==> config.mk <==
export PLATFORM = ihp-sg13g2
export DESIGN_NAME = flit_fifo
export DESIGN_NICKNAME = d
export VERILOG_FILES = /design/src/rtl/flit_fifo_pkg.sv /design/src/rtl/flit_fifo.sv
export SDC_FILE = /design/constraint.sdc
export NUM_CORES = 1
export LEC_CHECK = 0
export ABC_AREA = 1
export BUFFER_PORTS_ARGS = -buffer_cell sg13g2_buf_2
export CAP_MARGIN = 25
export CELL_PAD_IN_SITES_DETAIL_PLACEMENT = 1
export CELL_PAD_IN_SITES_GLOBAL_PLACEMENT = 2
export CORE_MARGIN = 20
export CORE_UTILIZATION = 38
export DETAILED_ROUTE_END_ITERATION = 8
export PLACE_DENSITY = 0.84
export SLEW_MARGIN = 5
export SYNTH_ARGS = -nofsm -noshare
export SYNTH_HDL_FRONTEND = slang
export SYNTH_SLANG_ARGS = --single-unit
==> constraint.sdc <==
create_clock -name clk -period 1.1 [get_ports clk]
set_input_delay 0.055 -clock clk [delete_from_list [all_inputs] [get_ports clk]]
set_output_delay 0.055 -clock clk [all_outputs]
set_load 0.01 [all_outputs]
==> src/rtl/flit_fifo_pkg.sv <==
// Default sizing for the flit FIFO: one NoC flit per word, eight-deep buffer.
package flit_fifo_pkg;
  localparam int FIFO_SLOTS = 8;
  localparam int FIFO_WIDTH = 34;
endpackage

==> src/rtl/flit_fifo.sv <==
// Synchronous first-word-fall-through FIFO with full/empty flags and a
// per-cycle protocol-error flag (push into full, or pop from empty).
module flit_fifo
  import flit_fifo_pkg::*;
#(
  parameter int SLOTS = FIFO_SLOTS,
  parameter int WIDTH = FIFO_WIDTH
) (
  input  logic             clk,
  input  logic             arst,
  input  logic             write_i,
  input  logic             read_i,
  input  logic [WIDTH-1:0] data_i,
  output logic [WIDTH-1:0] data_o,
  output logic             error_o,
  output logic             full_o,
  output logic             empty_o
);

  // Pointers carry one extra wrap bit so full and empty are distinguishable.
  localparam int PW = $clog2(SLOTS) + 1;
  localparam int IW = PW - 1;

  logic [WIDTH-1:0] mem [SLOTS];
  logic [PW-1:0]    wr_ptr, rd_ptr;
  logic             push, pop;

  assign empty_o = (wr_ptr == rd_ptr);
  assign full_o  = (wr_ptr[IW-1:0] == rd_ptr[IW-1:0]) && (wr_ptr[IW] != rd_ptr[IW]);

  // A push into a full FIFO still succeeds when a pop frees the head slot
  // in the same cycle; a pop from empty is never honoured, even if a push
  // arrives alongside it.
  assign pop     = read_i && !empty_o;
  assign push    = write_i && (!full_o || pop);
  assign error_o = (write_i && full_o && !read_i) || (read_i && empty_o);

  assign data_o  = empty_o ? '0 : mem[rd_ptr[IW-1:0]];

  // Storage array: written on accepted pushes, deliberately not reset.
  always_ff @(posedge clk) begin
    if (push) mem[wr_ptr[IW-1:0]] <= data_i;
  end

  // Pointer advance; natural modulo-2*SLOTS wrap through the extra bit.
  always_ff @(posedge clk or posedge arst) begin
    if (arst) begin
      wr_ptr <= '0;
      rd_ptr <= '0;
    end else begin
      if (push) wr_ptr <= wr_ptr + 1'b1;
      if (pop)  rd_ptr <= rd_ptr + 1'b1;
    end
  end

endmodule

==> ihp-sg13g2_excerpts/config.mk <==
# From ihp-sg13g2/config.mk (excerpt)
# The design's config.mk overrides what is set with ?=.
export DONT_USE_CELLS += \
sg13g2_lgcp_1 \
sg13g2_sighold \
sg13g2_slgcp_1 \
sg13g2_dfrbp_2
export MIN_ROUTING_LAYER    ?= Metal2
export MAX_ROUTING_LAYER    ?= Metal5
==> ihp-sg13g2_excerpts/tech.lef <==
# From ihp-sg13g2/lef/sg13g2_tech.lef (excerpt)
LAYER Metal2
  TYPE ROUTING ;
  DIRECTION VERTICAL ;
  PITCH 0.48 ;
  WIDTH 0.20 ;
END Metal2
LAYER Metal3
  TYPE ROUTING ;
  DIRECTION HORIZONTAL ;
  PITCH 0.42 ;
  WIDTH 0.20 ;
END Metal3
LAYER Metal4
  TYPE ROUTING ;
  DIRECTION VERTICAL ;
  PITCH 0.48 ;
  WIDTH 0.20 ;
END Metal4
LAYER Metal5
  TYPE ROUTING ;
  DIRECTION HORIZONTAL ;
  PITCH 0.42 ;
  WIDTH 0.20 ;
END Metal5
# From ihp-sg13g2/lef/sg13g2_stdcell.lef (excerpt)
SITE CoreSite
  CLASS CORE ;
  SIZE 0.48 BY 3.78 ;
END CoreSite
==> ihp-sg13g2_excerpts/setRC.tcl <==
# From ihp-sg13g2/setRC.tcl (excerpt)
# Resistance in kohm and capacitance in pF, per um of wire. Final timing uses extracted values instead.
set_layer_rc -layer Metal2 -resistance 2.53519E-03 -capacitance 1.69121E-04
set_layer_rc -layer Metal3 -resistance 1.54329E-03 -capacitance 1.82832E-04
set_layer_rc -layer Metal4 -resistance 6.31424E-04 -capacitance 1.66454E-04
set_layer_rc -layer Metal5 -resistance 6.84051E-04 -capacitance 8.57431E-05
set_wire_rc -signal -resistance 2.07259E-03 -capacitance 1.73072E-04
set_wire_rc -clock -resistance 2.48603E-03 -capacitance 1.44812E-04
==> ihp-sg13g2_excerpts/cells.lib <==
/* An excerpt, not the whole library; the values are those that the flow read. Cells: for some kinds
   of gate, the type with the most total area after synthesis of the first run. It also covers part
   of the worst setup path after synthesis of the first run. Delay tables are given for some arcs of
   that path, cut to the rows and columns near its slews and loads. Of an arc's conditions, only
   those that set its delay on the path are kept. Other cells, attributes and tables are omitted. */
/* ihp-sg13g2/lib/sg13g2_stdcell_typ_1p20V_25C.lib */
library (sg13g2_stdcell_typ_1p20V_25C) {
  delay_model : table_lookup;
  capacitive_load_unit (1,pf);
  leakage_power_unit : "1pW";
  time_unit : "1ns";
  voltage_unit : "1V";
  nom_temperature : 25;
  nom_voltage : 1.2;
  operating_conditions (sg13g2_stdcell_typ_1p20V_25C) {
    process : 1;
    temperature : 25;
    voltage : 1.2;
  }
  lu_table_template (TIMING_DELAY_7x7ds1) {
    variable_1 : input_net_transition;
    variable_2 : total_output_net_capacitance;
  }
  cell (sg13g2_buf_16) {
    area : 45.36;
    pin (X) {
      direction : "output";
      function : "A";
      timing () {
        related_pin : "A";
        timing_sense : positive_unate;
        timing_type : combinational;
        cell_fall (TIMING_DELAY_7x7ds1) {
          index_1 ("0.0186, 0.0966, 0.174");
          index_2 ("0.001, 0.3744");
          values ( \
            "0.0631229, 0.12956", \
            "0.100157, 0.167888", \
            "0.124746, 0.194519" \
          );
        }
      }
    }
    pin (A) {
      direction : "input";
      capacitance : 0.0170499;
    }
  }
  cell (sg13g2_dfrbpq_1) {
    area : 48.9888;
    cell_leakage_power : 510.516;
    pin (Q) {
      direction : "output";
      function : "IQ";
      timing () {
        related_pin : "CLK";
        timing_sense : non_unate;
        timing_type : rising_edge;
        cell_fall (TIMING_DELAY_7x7ds1) {
          index_1 ("0.0186, 0.0966");
          index_2 ("0.001, 0.0234");
          values ( \
            "0.154285, 0.209118", \
            "0.191894, 0.246853" \
          );
        }
      }
    }
    pin (CLK) {
      direction : "input";
      capacitance : 0.00276968;
    }
    pin (D) {
      direction : "input";
      capacitance : 0.00141962;
    }
    pin (RESET_B) {
      direction : "input";
      capacitance : 0.00508666;
    }
    ff (IQ,IQN) {
      clear : "RESET_B'";
      clocked_on : "CLK";
      next_state : "D";
    }
  }
  cell (sg13g2_nand2_1) {
    area : 7.2576;
    cell_leakage_power : 81.2456;
    pin (Y) {
      direction : "output";
      function : "!(A*B)";
    }
    pin (A) {
      direction : "input";
      capacitance : 0.00288593;
    }
    pin (B) {
      direction : "input";
      capacitance : 0.00297812;
    }
  }
  cell (sg13g2_nand2_2) {
    area : 10.8864;
    pin (Y) {
      direction : "output";
      function : "!(A*B)";
      timing () {
        related_pin : "A";
        timing_sense : negative_unate;
        timing_type : combinational;
        cell_fall (TIMING_DELAY_7x7ds1) {
          index_1 ("0.0186, 0.0966, 0.174");
          index_2 ("0.001, 0.0468, 0.078");
          values ( \
            "0.027759, 0.128487, 0.194985", \
            "0.0486642, 0.169885, 0.237191", \
            "0.0604594, 0.205843, 0.277278" \
          );
        }
      }
    }
    pin (A) {
      direction : "input";
      capacitance : 0.00559162;
    }
    pin (B) {
      direction : "input";
      capacitance : 0.00571313;
    }
  }
  cell (sg13g2_nor2b_2) {
    area : 12.7008;
    pin (Y) {
      direction : "output";
      function : "!(A+!B_N)";
      timing () {
        related_pin : "B_N";
        timing_sense : positive_unate;
        timing_type : combinational;
        cell_fall (TIMING_DELAY_7x7ds1) {
          index_1 ("0.0186, 0.0966, 0.174");
          index_2 ("0.001, 0.0468");
          values ( \
            "0.0700496, 0.129777", \
            "0.10684, 0.167617", \
            "0.131482, 0.193655" \
          );
        }
      }
    }
    pin (A) {
      direction : "input";
      capacitance : 0.00567165;
    }
    pin (B_N) {
      direction : "input";
      capacitance : 0.00268047;
    }
  }
  cell (sg13g2_o21ai_1) {
    area : 9.072;
    cell_leakage_power : 126.64;
    pin (Y) {
      direction : "output";
      function : "!((A1+A2)*B1)";
    }
    pin (A1) {
      direction : "input";
      capacitance : 0.00337155;
    }
    pin (A2) {
      direction : "input";
      capacitance : 0.0033406;
    }
    pin (B1) {
      direction : "input";
      capacitance : 0.00320963;
    }
  }
  cell (sg13g2_xnor2_1) {
    area : 14.5152;
    pin (Y) {
      direction : "output";
      function : "!(A^B)";
      timing () {
        related_pin : "A";
        timing_sense : positive_unate;
        timing_type : combinational;
        when : "B";
        cell_fall (TIMING_DELAY_7x7ds1) {
          index_1 ("0.0186, 0.0966, 0.174");
          index_2 ("0.001, 0.0234, 0.039");
          values ( \
            "0.071193, 0.16795, 0.232227", \
            "0.106734, 0.203694, 0.26812", \
            "0.130174, 0.227612, 0.291968" \
          );
        }
      }
    }
    pin (A) {
      direction : "input";
      capacitance : 0.00562179;
    }
    pin (B) {
      direction : "input";
      capacitance : 0.00508831;
    }
  }
}
# Yosys cells after proc, flatten, opt, wreduce, memory -nomap -nowiden
# Memory sizes are Yosys's and may differ from the RTL's.
# Cells that the tools add are included.
[op_classes]
add_sub_neg = 2
n_mul = 0
div = 0
magnitude_cmp = 0
n_eq_ne = 3
shift = 0
n_mux = 3
bitwise = 0
reduce_logical = 11
[op_table]
columns = ["cell", "count"]
rows = [
  ["2-to-1 mux 34 bit", 1],
  ["adder 4 x 1 -> 4 bit (second input constant)", 2],
  ["logical AND 1 bit", 6],
  ["equality test 4 bit", 1],
  ["equality test 3 bit", 1],
  ["zero test 1 bit", 3],
  ["logical OR 1 bit", 2],
  ["2-to-1 mux 1 bit", 2],
  ["!= test 1 bit", 1],
]
[word_totals]
regBits = 8
latch_bits = 0
mem_bits_rw = 272
mem_bits_ro = 0
inputBits = 38
out_inout_bits = 37
wordCells = 22
memories = 1
[mem_list]
columns = ["name", "depth", "width", "rd", "rd_ports_with_merged_regs", "write_ports", "line_no", "rtl"]
rows = [
  ["mem", 8, 34, 1, 0, 1, "flit_fifo.sv:24", "logic [WIDTH-1:0] mem [SLOTS];"],
]

# Longest topological paths before layout
# Gate-level depths: netlist of the first run.
[depth]
ltp_word = 7
ltp_mapped = 12
depth_no_buf = 9

# Least setup slack after synthesis of the first run
# OpenSTA, ideal clock, no wires.
[synth_path]
path_kind = "reg-to-reg"
startpoint = "register rd_ptr[2]"
endpoint = "memory mem[1][10] (netlist bit)"
setup_time_ns = 0.127
t_arrival_ns = 1.048
required_time_ns = 0.973
path_slack_ns = -0.075
stages_incl_launch_ff = 12
n_path_buf = 4
period_less_slack_ns = 1.175
path_cell_list = "dfrbpq_1 > buf_8 > xnor2_1 > nor2b_2 > nand3_1 > nand2_2 > nor2_2 > nand2_2 > buf_8 > buf_16 > buf_16 > o21ai_1"
[synth_via]
elab_chain_len = 7
elab_cells_between_ends = 10
cone_classes = "eq/ne: 2; mux: 2; reduce/logical: 6"
[synth_lines]
columns = ["element", "line_no", "rtl"]
rows = [
  ["start: declaration", "flit_fifo.sv:25", "logic [PW-1:0] wr_ptr, rd_ptr;"],
  ["start signal: assignment", "flit_fifo.sv:52", "if (pop) rd_ptr <= rd_ptr + 1'b1;"],
  ["equality test 4 bit / equality test 3 bit (equally long branches)", "flit_fifo.sv:28, flit_fifo.sv:29", ""],
  ["zero test 1 bit / logical AND 1 bit (equally long branches)", "flit_fifo.sv:34, flit_fifo.sv:29", ""],
  ["logical AND 1 bit / zero test 1 bit (equally long branches)", "flit_fifo.sv:34, flit_fifo.sv:35", ""],
  ["logical OR 1 bit *", "flit_fifo.sv:35", "assign push = write_i && (!full_o || pop);"],
  ["logical AND 1 bit *", "flit_fifo.sv:35", ""],
  ["2-to-1 mux 1 bit *", "flit_fifo.sv:42", "if (push) mem[wr_ptr[IW-1:0]] <= data_i;"],
  ["2-to-1 mux 1 bit (implied by the code) *", "flit_fifo.sv:42", ""],
  ["end: declaration", "flit_fifo.sv:24", ""],
]
# Mark *: on every way between the ends. The rest lies on a longest branch, timed or not.

# Worst setup path after layout of the first run
[layout_path]
startpoint = "register rd_ptr[2]"
endpoint = "memory mem[0][7] (netlist bit)"
# Same word-level chain as after synthesis.

# The excerpt's cells in the synthesized netlist of the first run
[synth_cells_by_type]
columns = ["lib_cell", "count", "total_area_um2"]
rows = [
  ["dfrbpq_1", 280, 13716.9],
  ["nand2_1", 325, 2358.7],
  ["o21ai_1", 260, 2358.7],
  ["buf_16", 8, 362.9],
  ["xnor2_1", 9, 130.6],
  ["nand2_2", 3, 32.7],
  ["nor2b_2", 1, 12.7],
  ["other types (20)", 490, 5521.1],
  ["all cells", 1376, 24494.3],
]

# Cell delays on the worst setup path before layout of the first run
# OpenSTA, ideal clock, no wires.
[synth_launch]
path_kind = "reg-to-reg"
launch_clock_arrival_ns = 0.0000
[synth_arcs]
columns = ["lib_cell", "pins", "edge_in_out", "input_transition_ns", "load_pF", "arc_delay_ns", "out_arrival_ns"]
rows = [
  ["dfrbpq_1", "CLK to Q", "rise to fall", 0.0000, 0.0084, 0.1635, 0.1635],
  ["buf_8", "A to X", "fall to fall", 0.0358, 0.0279, 0.0808, 0.2442],
  ["xnor2_1", "A to Y", "fall to fall", 0.0266, 0.0055, 0.0942, 0.3384],
  ["nor2b_2", "B_N to Y", "fall to fall", 0.0536, 0.0117, 0.1006, 0.4390],
  ["nand3_1", "A to Y", "fall to rise", 0.0365, 0.0086, 0.0542, 0.4932],
  ["nand2_2", "A to Y", "rise to fall", 0.0576, 0.0139, 0.0694, 0.5626],
  ["nor2_2", "B to Y", "fall to rise", 0.0590, 0.0194, 0.1035, 0.6661],
  ["nand2_2", "A to Y", "rise to fall", 0.1013, 0.0084, 0.0693, 0.7354],
  ["buf_8", "A to X", "fall to fall", 0.0516, 0.0504, 0.0963, 0.8316],
  ["buf_16", "A to X", "fall to fall", 0.0352, 0.0563, 0.0809, 0.9125],
  ["buf_16", "A to X", "fall to fall", 0.0270, 0.0315, 0.0725, 0.9851],
  ["o21ai_1", "A2 to Y", "fall to rise", 0.0222, 0.0014, 0.0627, 1.0478],
]
[synth_path_end]
t_arrival_ns = 1.0478
required_time_ns = 0.9728
path_slack_ns = -0.0750

==> impl_metrics.env, run 1 <==
export IMPL_grt_max_degree=9
export IMPL_p_leak_nw=1848
export IMPL_initial_core_util=0.3874
export IMPL_synth_area_leaders="dfrbpq_1, nand2_1, o21ai_1"
export IMPL_hp_class="primary input to flop"
export IMPL_gp_congestion=0.4798
export IMPL_power_frac_comb=0.408
export IMPL_core_area_um2=63230
export IMPL_cts_tree="built"
export IMPL_synth_simple_area_share=0.1549
export IMPL_setup_ws_ns=-0.5187
export IMPL_cts_buffers_inserted=44
export IMPL_pwr_share_clk=0.172
export IMPL_fanout_violations=0
export IMPL_cp_end_kind="flop"
export IMPL_synth_cells=1376
export IMPL_slew_violations=0
export IMPL_drt_pass1_iterations=5
export IMPL_clockBufferDepth=3
export IMPL_routed_via_count=12000
export IMPL_p_switching_mw=14.98
export IMPL_antenna_left=0
export IMPL_rows=66
export IMPL_drive_above_1_share=0.3088
export IMPL_critical_path_arrival_ns=1.79
export IMPL_drc=0
export IMPL_yosysMostFrequentCell="nand2_1"
export IMPL_portBuffers=74
export IMPL_final_hold_viol_count=0
export IMPL_nets=2017
export IMPL_crit_fanout=8
export IMPL_ir_worst_vdd_uv=22980
export IMPL_switching_share=0.2847
export IMPL_wirelength_mm=67.22
export IMPL_finish_utilization=0.5758
export IMPL_areaGrowthSynthToFinish_pct=48.62
export IMPL_synth_compound_area_frac=0.1572
export IMPL_worst_hold_slack_ns=0.07939
export IMPL_slew_headroom=0.8909
export IMPL_clock_sinks=280
export IMPL_wl_per_cell_um=33.92
export IMPL_synth_area_leader_cell="dfrbpq_1"
export IMPL_syn_cell_area_um2=24490
export IMPL_synth_cell_types=27
export IMPL_startpoint_type="flop"
export IMPL_violations="negative setup slack"
export IMPL_fp_dieW_um=293.9
export IMPL_setup_viol=317
export IMPL_drt_iter0_drc=806
export IMPL_ys_ff_latch=280
export IMPL_antenna_found_initial=0
export IMPL_track_usage=0.09529
export IMPL_first_global_vias=12410
export IMPL_required_ns=1.27
export IMPL_overflow=0
export IMPL_seq_area_frac_synth=0.5600
export IMPL_outcome="finished, violations left"
export IMPL_max_slew_worst_pin_slew_ns=0.2735
export IMPL_path_class="flop to flop"
export IMPL_insertion_delay_ns=0.31
export IMPL_fin_skew_ns=0.005506
export IMPL_rsz0062_at_grt="true"
export IMPL_hpwlAfterDp_mm=41.64
export IMPL_grt_pass1_wl_mm=95.04
export IMPL_internal_power_mw=37.65
export IMPL_pre_cts_ws_ns=-0.2974
export IMPL_synthXorXnorAreaFrac=0.005333
export IMPL_die_area_um2=86370
export IMPL_cap_viol_max_count=0
export IMPL_tap_cells=0
export IMPL_synth_flop_cell="dfrbpq_1"
export IMPL_clock_tree_root_cell="buf_8"
export IMPL_fmax_mhz=617.8
export IMPL_vias_per_cell=6.055
export IMPL_syn_area_per_cell_um2=17.80
export IMPL_timing_final_crit_share=1.472
export IMPL_io_pins=75
export IMPL_n_antenna_cell=0
export IMPL_min_period_ns=1.619
export IMPL_ys_top_cells_by_count="nand2_1, dfrbpq_1, o21ai_1"
export IMPL_yosys_warnings=1
export IMPL_seq_power_share=0.419
export IMPL_yosys_area_top_type_share=0.5600
export IMPL_synthMuxAreaShare=0.03259
export IMPL_powerDensity_nw_per_um2=1446
export IMPL_clk_pin_slew_ns=0.03
export IMPL_synth_comb_area_leader="compound AO/OA/AOI/OAI gates"
export IMPL_dieHeight_um=293.9
export IMPL_h_tree_depth=3
worst paths after layout:
kind / start / endpoint / slack, ns / cells after the start
max in group asynchronous: arst / rd_ptr[0] / 0.91 / 2
worst max-delay path: rd_ptr[2] / mem[0][7] / -0.52 / 12
worst min-delay path: read_i / rd_ptr[1] / 0.08 / 5
worst max register to register: rd_ptr[2] / mem[0][7] / -0.52 / 12
min in group asynchronous: arst / rd_ptr[3] / 0.17 / 2
worst min register to register: mem[1][14] / mem[1][14] / 0.29 / 2
cell usage in the layout, fill, tap and decap left out, types with 11 or more instances in the layout:
cell type / instances
nand2_2: 192
nand2_1: 136
o21ai_1: 260
buf_16: 130
nor4_2: 13
nand3_1: 38
inv_1: 64
nor2b_2: 11
a221oi_1: 47
dfrbpq_1: 274
tiehi: 272
a21oi_1: 27
a21o_1: 42
nor2b_1: 35
mux2_1: 44
buf_1: 70
buf_8: 115
nor3_2: 33
dlygate4sd3_1: 34
buf_2: 95
cells by family (layout without fill, tap and decap cells):
kind of cell,after synthesis,in the layout
compound gates,379,379
mux,44,44
flops,280,280
buf+inv,185,520
other cells,1,272
simple gates,478,478
xor+xnor,9,9
critical path: stages (launching register included):
cell and delay (ns):
dfrbpq_1 0.23, xnor2_1 0.14, buf_1 0.11, nand3_1 0.17, nor3_2 0.21, nor3_2 0.09
buf_2 0.10, nand2_2 0.08, buf_8 0.10, buf_16 0.08, buf_16 0.08, nand2_1 0.05
o21ai_1 0.05
layer usage:
metal | track usage | wire (um) | vias to the layer above
Metal5 | 0 | 39 | -
Metal4 | 0.003940 | 2637 | 4
Metal3 | 0.1351 | 25850 | 332
Metal2 | 0.2551 | 38690 | 5798
Metal1 | - | - | 5867
final cells by class:
| type | instances | area [um2] |
|---|---|---|
| Sequential cell | 280 | 13730 |
| Multi-Input combinational cell | 910 | 9685 |
| Timing Repair Buffer | 399 | 8566 |
| Clock buffer | 49 | 2027 |
| Inverter | 72 | 424.6 |
| Tie cell | 272 | 1974 |
| Fill cell | 3782 | 26820 |
what timing repair did:
item,4_1_cts,5_1_grt
pin swaps,69,57
setup buffers,48,23
hold buffers,34,0
endpoints found under the hold margin,34,0
endpoints found under the setup margin,312,317
gates resized for setup,429,65
through the flow:
| step | cell area, um2 | TNS [ns] | instances | power, mW |
|---|---|---|---|---|
| 2_1_floorplan | 26800 | -5.387 | 1647 | 29.90 |
| 3_3_place_gp | 28980 | -43.27 | 1841 | 36.14 |
| 3_5_place_dp | 28980 | -58.89 | 1841 | 36.64 |
| 4_1_cts | 35660 | -64.29 | 1967 | 50.86 |
| 5_1_grt | 36400 | -153.78 | 1982 | 54.86 |
| 6_report | 36400 | -135.30 | 1982 | 52.64 |
flip-flops by register name, summed over array words and instances (netlist names):
name / cells
wr_ptr: 4
mem: 272
rd_ptr: 4
power by group through the flow:
stage / Clock (mW) / Combinational [mW] / Sequential, mW
2_1_floorplan: 0 / 8.71 / 21.2
3_3_place_gp: 0 / 14.5 / 21.7
3_5_place_dp: 0 / 14.8 / 21.8
4_1_cts: 9.05 / 19.9 / 21.9
5_1_grt: 9.48 / 23.0 / 22.4
6_report: 9.06 / 21.5 / 22.1
(Power assumes the default switching activity.)
==> run 2, diff against run 1 <==
Settings changed: PLACE_DENSITY 0.84 to unset, PLACE_DENSITY_LB_ADDON set to 0.3.
==> run 2 against run 1 <==
The flow still finishes with violations (negative setup slack). Via count shrank 3.0%. Routed wire length shrank 4.6%. Total power grew 1.0%. Non-clock buffer count grew 30. Count of clock-buffer cells in the layout is the same. Final area grew 2.7%. Clock power is essentially flat. Critical path depth grew 1. Hold slack gained 0.049 ns. Final cell count grew 1.5%. Flip-flop and latch count is the same. Largest power group is now combinational cells. Highest routed layer unchanged.
==> impl_metrics.env, run 2 (synthesis results as in run 1) <==
export IMPL_antenna_left=0
export IMPL_fmax_mhz=605.1
export IMPL_timing_final_crit_share=1.502
export IMPL_pwr_share_clk=0.170
export IMPL_finish_utilization=0.5912
export IMPL_place_inst=1842
export IMPL_largest_reg_flops=272
export IMPL_gp_congestion=0.4836
export IMPL_initial_core_util=0.3874
export IMPL_insertion_delay_ns=0.31
export IMPL_fanout_violations=0
export IMPL_routed_via_count=11640
export IMPL_h_tree_depth=3
export IMPL_setup_viol=317
export IMPL_p_leak_nw=1797
export IMPL_clk_pin_slew_ns=0.03
export IMPL_fin_skew_ns=0.006815
export IMPL_fillerInstances=3767
export IMPL_clock_tree_root_cell="buf_8"
export IMPL_tap_cells=0
export IMPL_dieHeight_um=293.9
export IMPL_required_ns=1.27
export IMPL_die_area_um2=86370
export IMPL_fp_dieW_um=293.9
export IMPL_overflow=0
export IMPL_outcome="finished, violations left"
export IMPL_antenna_found_initial=0
export IMPL_core_area_um2=63230
export IMPL_seq_power_share=0.413
export IMPL_pre_cts_ws_ns=-0.3039
export IMPL_ir_worst_vdd_uv=17840
export IMPL_critical_path_arrival_ns=1.82
export IMPL_cap_viol_max_count=0
export IMPL_p_switching_mw=14.86
export IMPL_track_usage=0.09460
export IMPL_drt_pass1_iterations=5
export IMPL_power_frac_comb=0.417
export IMPL_rsz0062_at_grt="true"
export IMPL_max_slew_worst_pin_slew_ns=0.3183
export IMPL_cp_end_kind="flop"
export IMPL_drive_above_1_share=0.3415
export IMPL_nets=2047
export IMPL_wirelength_mm=64.14
export IMPL_fin_cells=2012
export IMPL_rows=66
export IMPL_hp_class="primary input to flop"
export IMPL_final_common_cell="dfrbpq_1"
export IMPL_areaGrowthSynthToFinish_pct=52.61
export IMPL_powerDensity_nw_per_um2=1423
export IMPL_vias_per_cell=5.785
export IMPL_setup_ws_ns=-0.5527
export IMPL_io_pins=75
export IMPL_slew_headroom=0.8731
export IMPL_internal_power_mw=38.32
export IMPL_cts_buffers_inserted=44
export IMPL_layout_common_cells="dfrbpq_1, tiehi, o21ai_1, nand2_2, buf_16"
export IMPL_violations="negative setup slack"
export IMPL_portBuffers=74
export IMPL_path_class="flop to flop"
export IMPL_clock_sinks=280
export IMPL_first_global_vias=12370
export IMPL_hpwlAfterDp_mm=41.53
export IMPL_grt_max_degree=9
export IMPL_cts_tree="built"
export IMPL_crit_fanout=8
export IMPL_slew_violations=0
export IMPL_drc=0
export IMPL_n_antenna_cell=0
export IMPL_min_period_ns=1.653
export IMPL_grt_pass1_wl_mm=94.30
export IMPL_final_hold_viol_count=0
export IMPL_worst_hold_slack_ns=0.1280
export IMPL_wl_per_cell_um=31.88
export IMPL_startpoint_type="flop"
export IMPL_drt_iter0_drc=565
export IMPL_clockBufferDepth=3
export IMPL_switching_share=0.2794
## run 2: changes by cell type in the layout (fill, tap and decap cells not counted), sizes merged
cell	delta
buf	+30
## run 2: what timing repair did
action | 4_1_cts | 5_1_grt
cloned | 0 | 0
hold buffers | 34 | 0
endpoints found under the setup margin | 313 | 317
pin swaps | 41 | 40
setup buffers | 86 | 19
hold endpoints to repair | 34 | 0
resized for setup | 422 | 115
## run 2: through the flow
| stage | total power [mW] | setup TNS (ns) | area, um2 |
|---|---|---|---|
| after global routing | 55.57 | -176.46 | 37380 |
| after global placement | 36.74 | -36.83 | 29360 |
| final | 53.18 | -141.79 | 37380 |
| after CTS | 51.50 | -72.86 | 36420 |
| after floorplan | 29.90 | -5.387 | 26800 |
| after detailed placement | 37.19 | -47.82 | 29360 |
## run 2: worst max-delay path, stage by stage (launching register included)
cell and delay, ns:
dfrbpq_2 0.19, buf_1 0.09, xnor2_1 0.14, buf_1 0.11, nand3_1 0.14, buf_2 0.13, nor3_2 0.12, nor3_2 0.08
buf_1 0.10, nand2_2 0.09, buf_16 0.13, buf_16 0.08, nand2_2 0.05, o21ai_1 0.06
## run 2: path summary, 6_finish.rpt
path	end	slack, ns	start	depth (start not counted)
worst max-delay path	mem[2][31]	-0.55	rd_ptr[1]	13
worst min-delay path	wr_ptr[0]	0.13	write_i	4
worst max register to register	mem[2][31]	-0.55	rd_ptr[1]	13
worst min register to register	mem[1][28]	0.28	mem[1][28]	2
max in group asynchronous	wr_ptr[2]	0.91	arst	2
min in group asynchronous	rd_ptr[0]	0.17	arst	2
## run 2: routing by layer
| layer | vias to the layer above | track usage | wire length, um |
|---|---|---|---|
| Metal1 | 5930 | - | - |
| Metal2 | 5501 | 0.2484 | 36810 |
| Metal3 | 206 | 0.1396 | 25510 |
| Metal4 | 2 | 0.001845 | 1814 |
| Metal5 | - | 0 | 7 |
## run 2: cell type report
| class | instances | area, um2 | area share |
|---|---|---|---|
| Inverter | 72 | 435.5 | 0.01165 |
| Clock buffer | 49 | 2027 | 0.05422 |
| Sequential cell | 280 | 13720 | 0.3671 |
| Tie cell | 272 | 1974 | 0.05281 |
| Timing Repair Buffer | 429 | 9275 | 0.2481 |
| Multi-Input combinational cell | 910 | 9947 | 0.2661 |
## run 2: power groups by stage
stage | clock network [mW] | logic (mW) | registers [mW]
2_1_floorplan | 0 | 8.71 | 21.2
3_3_place_gp | 0 | 15.1 | 21.6
3_5_place_dp | 0 | 15.4 | 21.8
4_1_cts | 9.06 | 20.5 | 21.9
5_1_grt | 9.49 | 23.8 | 22.3
6_report | 9.03 | 22.2 | 22.0
==> run 3, diff against run 2 <==
Settings changed: ABC_AREA 1 to 0, CORE_UTILIZATION 38 to 42, TNS_END_PERCENT set to 20.
==> run 3 against run 2 <==
The run still ends with negative setup slack unresolved. Hold slack got worse by 0.10 ns. Via count down 33%. Routed wire length shrank 32%. Critical path type is now flop to output pin. Highest routed layer is now Metal4.
==> impl_metrics.env, run 3 <==
export IMPL_grt_max_degree=9
export IMPL_power_frac_comb=0.350
export IMPL_hpwlAfterDp_mm=31.32
export IMPL_slew_headroom=0.8987
export IMPL_slew_violations=0
export IMPL_yosys_area_top_type_share=0.5625
export IMPL_hp_class="primary input to flop"
export IMPL_wirelength_mm=43.87
export IMPL_violations="negative setup slack"
export IMPL_io_pins=75
export IMPL_wl_metal2_mm=24.54
export IMPL_outcome="finished, violations left"
export IMPL_antenna_found_initial=0
export IMPL_initial_core_util=0.4258
export IMPL_fmax_mhz=707.5
export IMPL_yosysMostFrequentCell="dfrbpq_1"
export IMPL_p_leak_nw=1785
export IMPL_fanout_violations=0
export IMPL_ys_top_cells_by_count="dfrbpq_1, mux2_1, nand2_1"
export IMPL_first_global_vias=9085
export IMPL_ir_worst_vdd_uv=26920
export IMPL_ff_latch_area_um2=13730
export IMPL_ys_ff_latch=280
export IMPL_drive_above_1_share=0.2123
export IMPL_clock_sinks=280
export IMPL_routed_via_count=7824
export IMPL_portBuffers=74
export IMPL_switching_share=0.2285
export IMPL_yosys_warnings=1
export IMPL_grt_pass1_wl_mm=67.42
export IMPL_cts_tree="built"
export IMPL_hp_start="data_i[33]"
export IMPL_pwr_share_clk=0.184
export IMPL_die_area_um2=78930
export IMPL_wl_metal4_um=198
export IMPL_synth_area_leaders="dfrbpq_1, mux2_1, mux4_1"
export IMPL_areaGrowthSynthToFinish_pct=29.50
export IMPL_pre_cts_ws_ns=-0.2430
export IMPL_r2r_start="rd_ptr[0]"
export IMPL_core_area_um2=57270
export IMPL_clk_pin_slew_ns=0.03
export IMPL_synth_flop_cell="dfrbpq_1"
export IMPL_drt_iter0_drc=255
export IMPL_required_ns=1.04
export IMPL_setup_viol=315
export IMPL_dieHeight_um=281.0
export IMPL_layout_common_cells="mux2_1, dfrbpq_1, tiehi, buf_2, nand2_1"
export IMPL_h_tree_depth=3
export IMPL_drc=0
export IMPL_total_power_mw=48.36
export IMPL_wl_per_cell_um=31.47
export IMPL_fp_dieW_um=281.0
export IMPL_max_slew_worst_pin_slew_ns=0.2541
export IMPL_seq_power_share=0.466
export IMPL_nets=1429
export IMPL_rsz0062_at_grt="true"
export IMPL_seq_area_frac_synth=0.5625
export IMPL_p_switching_mw=11.05
export IMPL_cts_buffers_inserted=44
export IMPL_startpoint_type="flop"
export IMPL_rows=63
export IMPL_dr_wl_metal3_mm=19.13
export IMPL_gp_congestion=0.4978
export IMPL_multi_input_comb_area_um2=9181
export IMPL_fillerInstances=3223
export IMPL_setup_ws_ns=-0.3133
export IMPL_insertion_delay_ns=0.31
export IMPL_cap_viol_max_count=0
export IMPL_critical_path_arrival_ns=1.36
export IMPL_cp_startpoint="rd_ptr[0]"
export IMPL_clockBufferDepth=3
export IMPL_crit_fanout=8
export IMPL_synth_cells=892
export IMPL_vias_per_cell=5.613
export IMPL_largest_reg_flops=272
export IMPL_cp_end_kind="output pin"
export IMPL_synth_cell_types=28
export IMPL_n_antenna_cell=0
export IMPL_drt_pass1_iterations=4
export IMPL_synth_area_leader_cell="dfrbpq_1"
export IMPL_tap_cells=0
export IMPL_overflow=0
export IMPL_antenna_left=0
export IMPL_syn_cell_area_um2=24380
export IMPL_internal_power_mw=37.31
export IMPL_final_hold_viol_count=0
export IMPL_timing_final_crit_share=1.285
export IMPL_fin_skew_ns=0.01113
export IMPL_track_usage=0.07312
export IMPL_syn_area_per_cell_um2=27.34
export IMPL_powerDensity_nw_per_um2=1532
export IMPL_path_class="flop to output pin"
export IMPL_clock_tree_root_cell="buf_8"
export IMPL_min_period_ns=1.413
run 3: cell type report:
class,count,share of cell area
Tie cell,272,0.06252
Clock buffer,49,0.06418
Sequential cell,280,0.4349
Timing Repair Buffer,282,0.1466
Multi-Input combinational cell,505,0.2908
Inverter,6,0.001092
run 3: worst max-delay path, cell delays in order, from the launching register on:
cell,delay [ns]
dfrbpq_2,0.20
xor2_1,0.12
buf_2,0.10
nor4_2,0.17
buf_2,0.15
buf_16,0.09
buf_16,0.08
a21oi_2,0.04
buf_2,0.10
run 3: cells by family (layout without fill, tap and decap cells):
family | after synthesis | count (layout) | share of synthesized area
other | 1 | 272 | 0.0002976
muxes | 340 | 340 | 0.3087
xor gates and xnor gates | 12 | 12 | 0.007143
buffers and inverters | 106 | 337 | 0.06756
and+or+nand+nor | 105 | 105 | 0.03512
DFF | 280 | 280 | 0.5625
AOI/OAI and AO/OA | 48 | 48 | 0.01868
run 3: repair_timing:
item	4_1_cts	5_1_grt
endpoints found under the hold margin	219	0
gates resized for setup	134	19
cloned	0	0
endpoints found under the setup margin	314	316
pin swaps	18	9
hold buffers	33	0
setup buffers	28	9
run 3: worst paths after layout:
| kind | slack (ns) | cells past startpoint | to |
|---|---|---|---|
| hold / removal | 0.03 | 2 | mem[3][33] |
| min in group asynchronous | 0.15 | 2 | rd_ptr[3] |
| max in group asynchronous | 0.92 | 2 | wr_ptr[2] |
| hold reg to reg | 0.31 | 1 | mem[1][32] |
| setup / recovery | -0.31 | 8 | data_o[10] |
| setup reg to reg | -0.28 | 8 | mem[6][24] |
run 3: power groups by stage:
stage               Combinational [mW]  Sequential, mW  Clock (mW)
floorplan                         10.8            21.9           0
global placement                  14.6            22.6           0
detailed placement                14.8            22.7           0
CTS                               16.8            22.6        8.99
global route                      18.2            23.0        9.36
finish                            16.9            22.5        8.89
run 3: layer usage:
metal	vias up	track usage	part of all wire
Metal4	0	0	0.0045
Metal1	4260	-	-
Metal2	3530	0.1827	0.56
Metal3	34	0.1167	0.44
Metal5	-	0	0
run 3: stage by stage:
| stage | utilization | setup TNS, ns | hold WS (ns) | instances | cell area [um2] |
|---|---|---|---|---|---|
| 6_report | 0.5514 | -72.90 | 0.02808 | 1394 | 31580 |
| 5_1_grt | 0.5514 | -102.61 | 0.0006238 | 1394 | 31580 |
| 4_1_cts | 0.5469 | -60.89 | 0.006242 | 1386 | 31320 |
| 3_5_place_dp | 0.4828 | -57.06 | 0.3091 | 1277 | 27650 |
| 3_3_place_gp | 0.4828 | -49.44 | 0.3079 | 1277 | 27650 |
| 2_1_floorplan | - | -18.02 | 0.1776 | 1163 | 26420 |
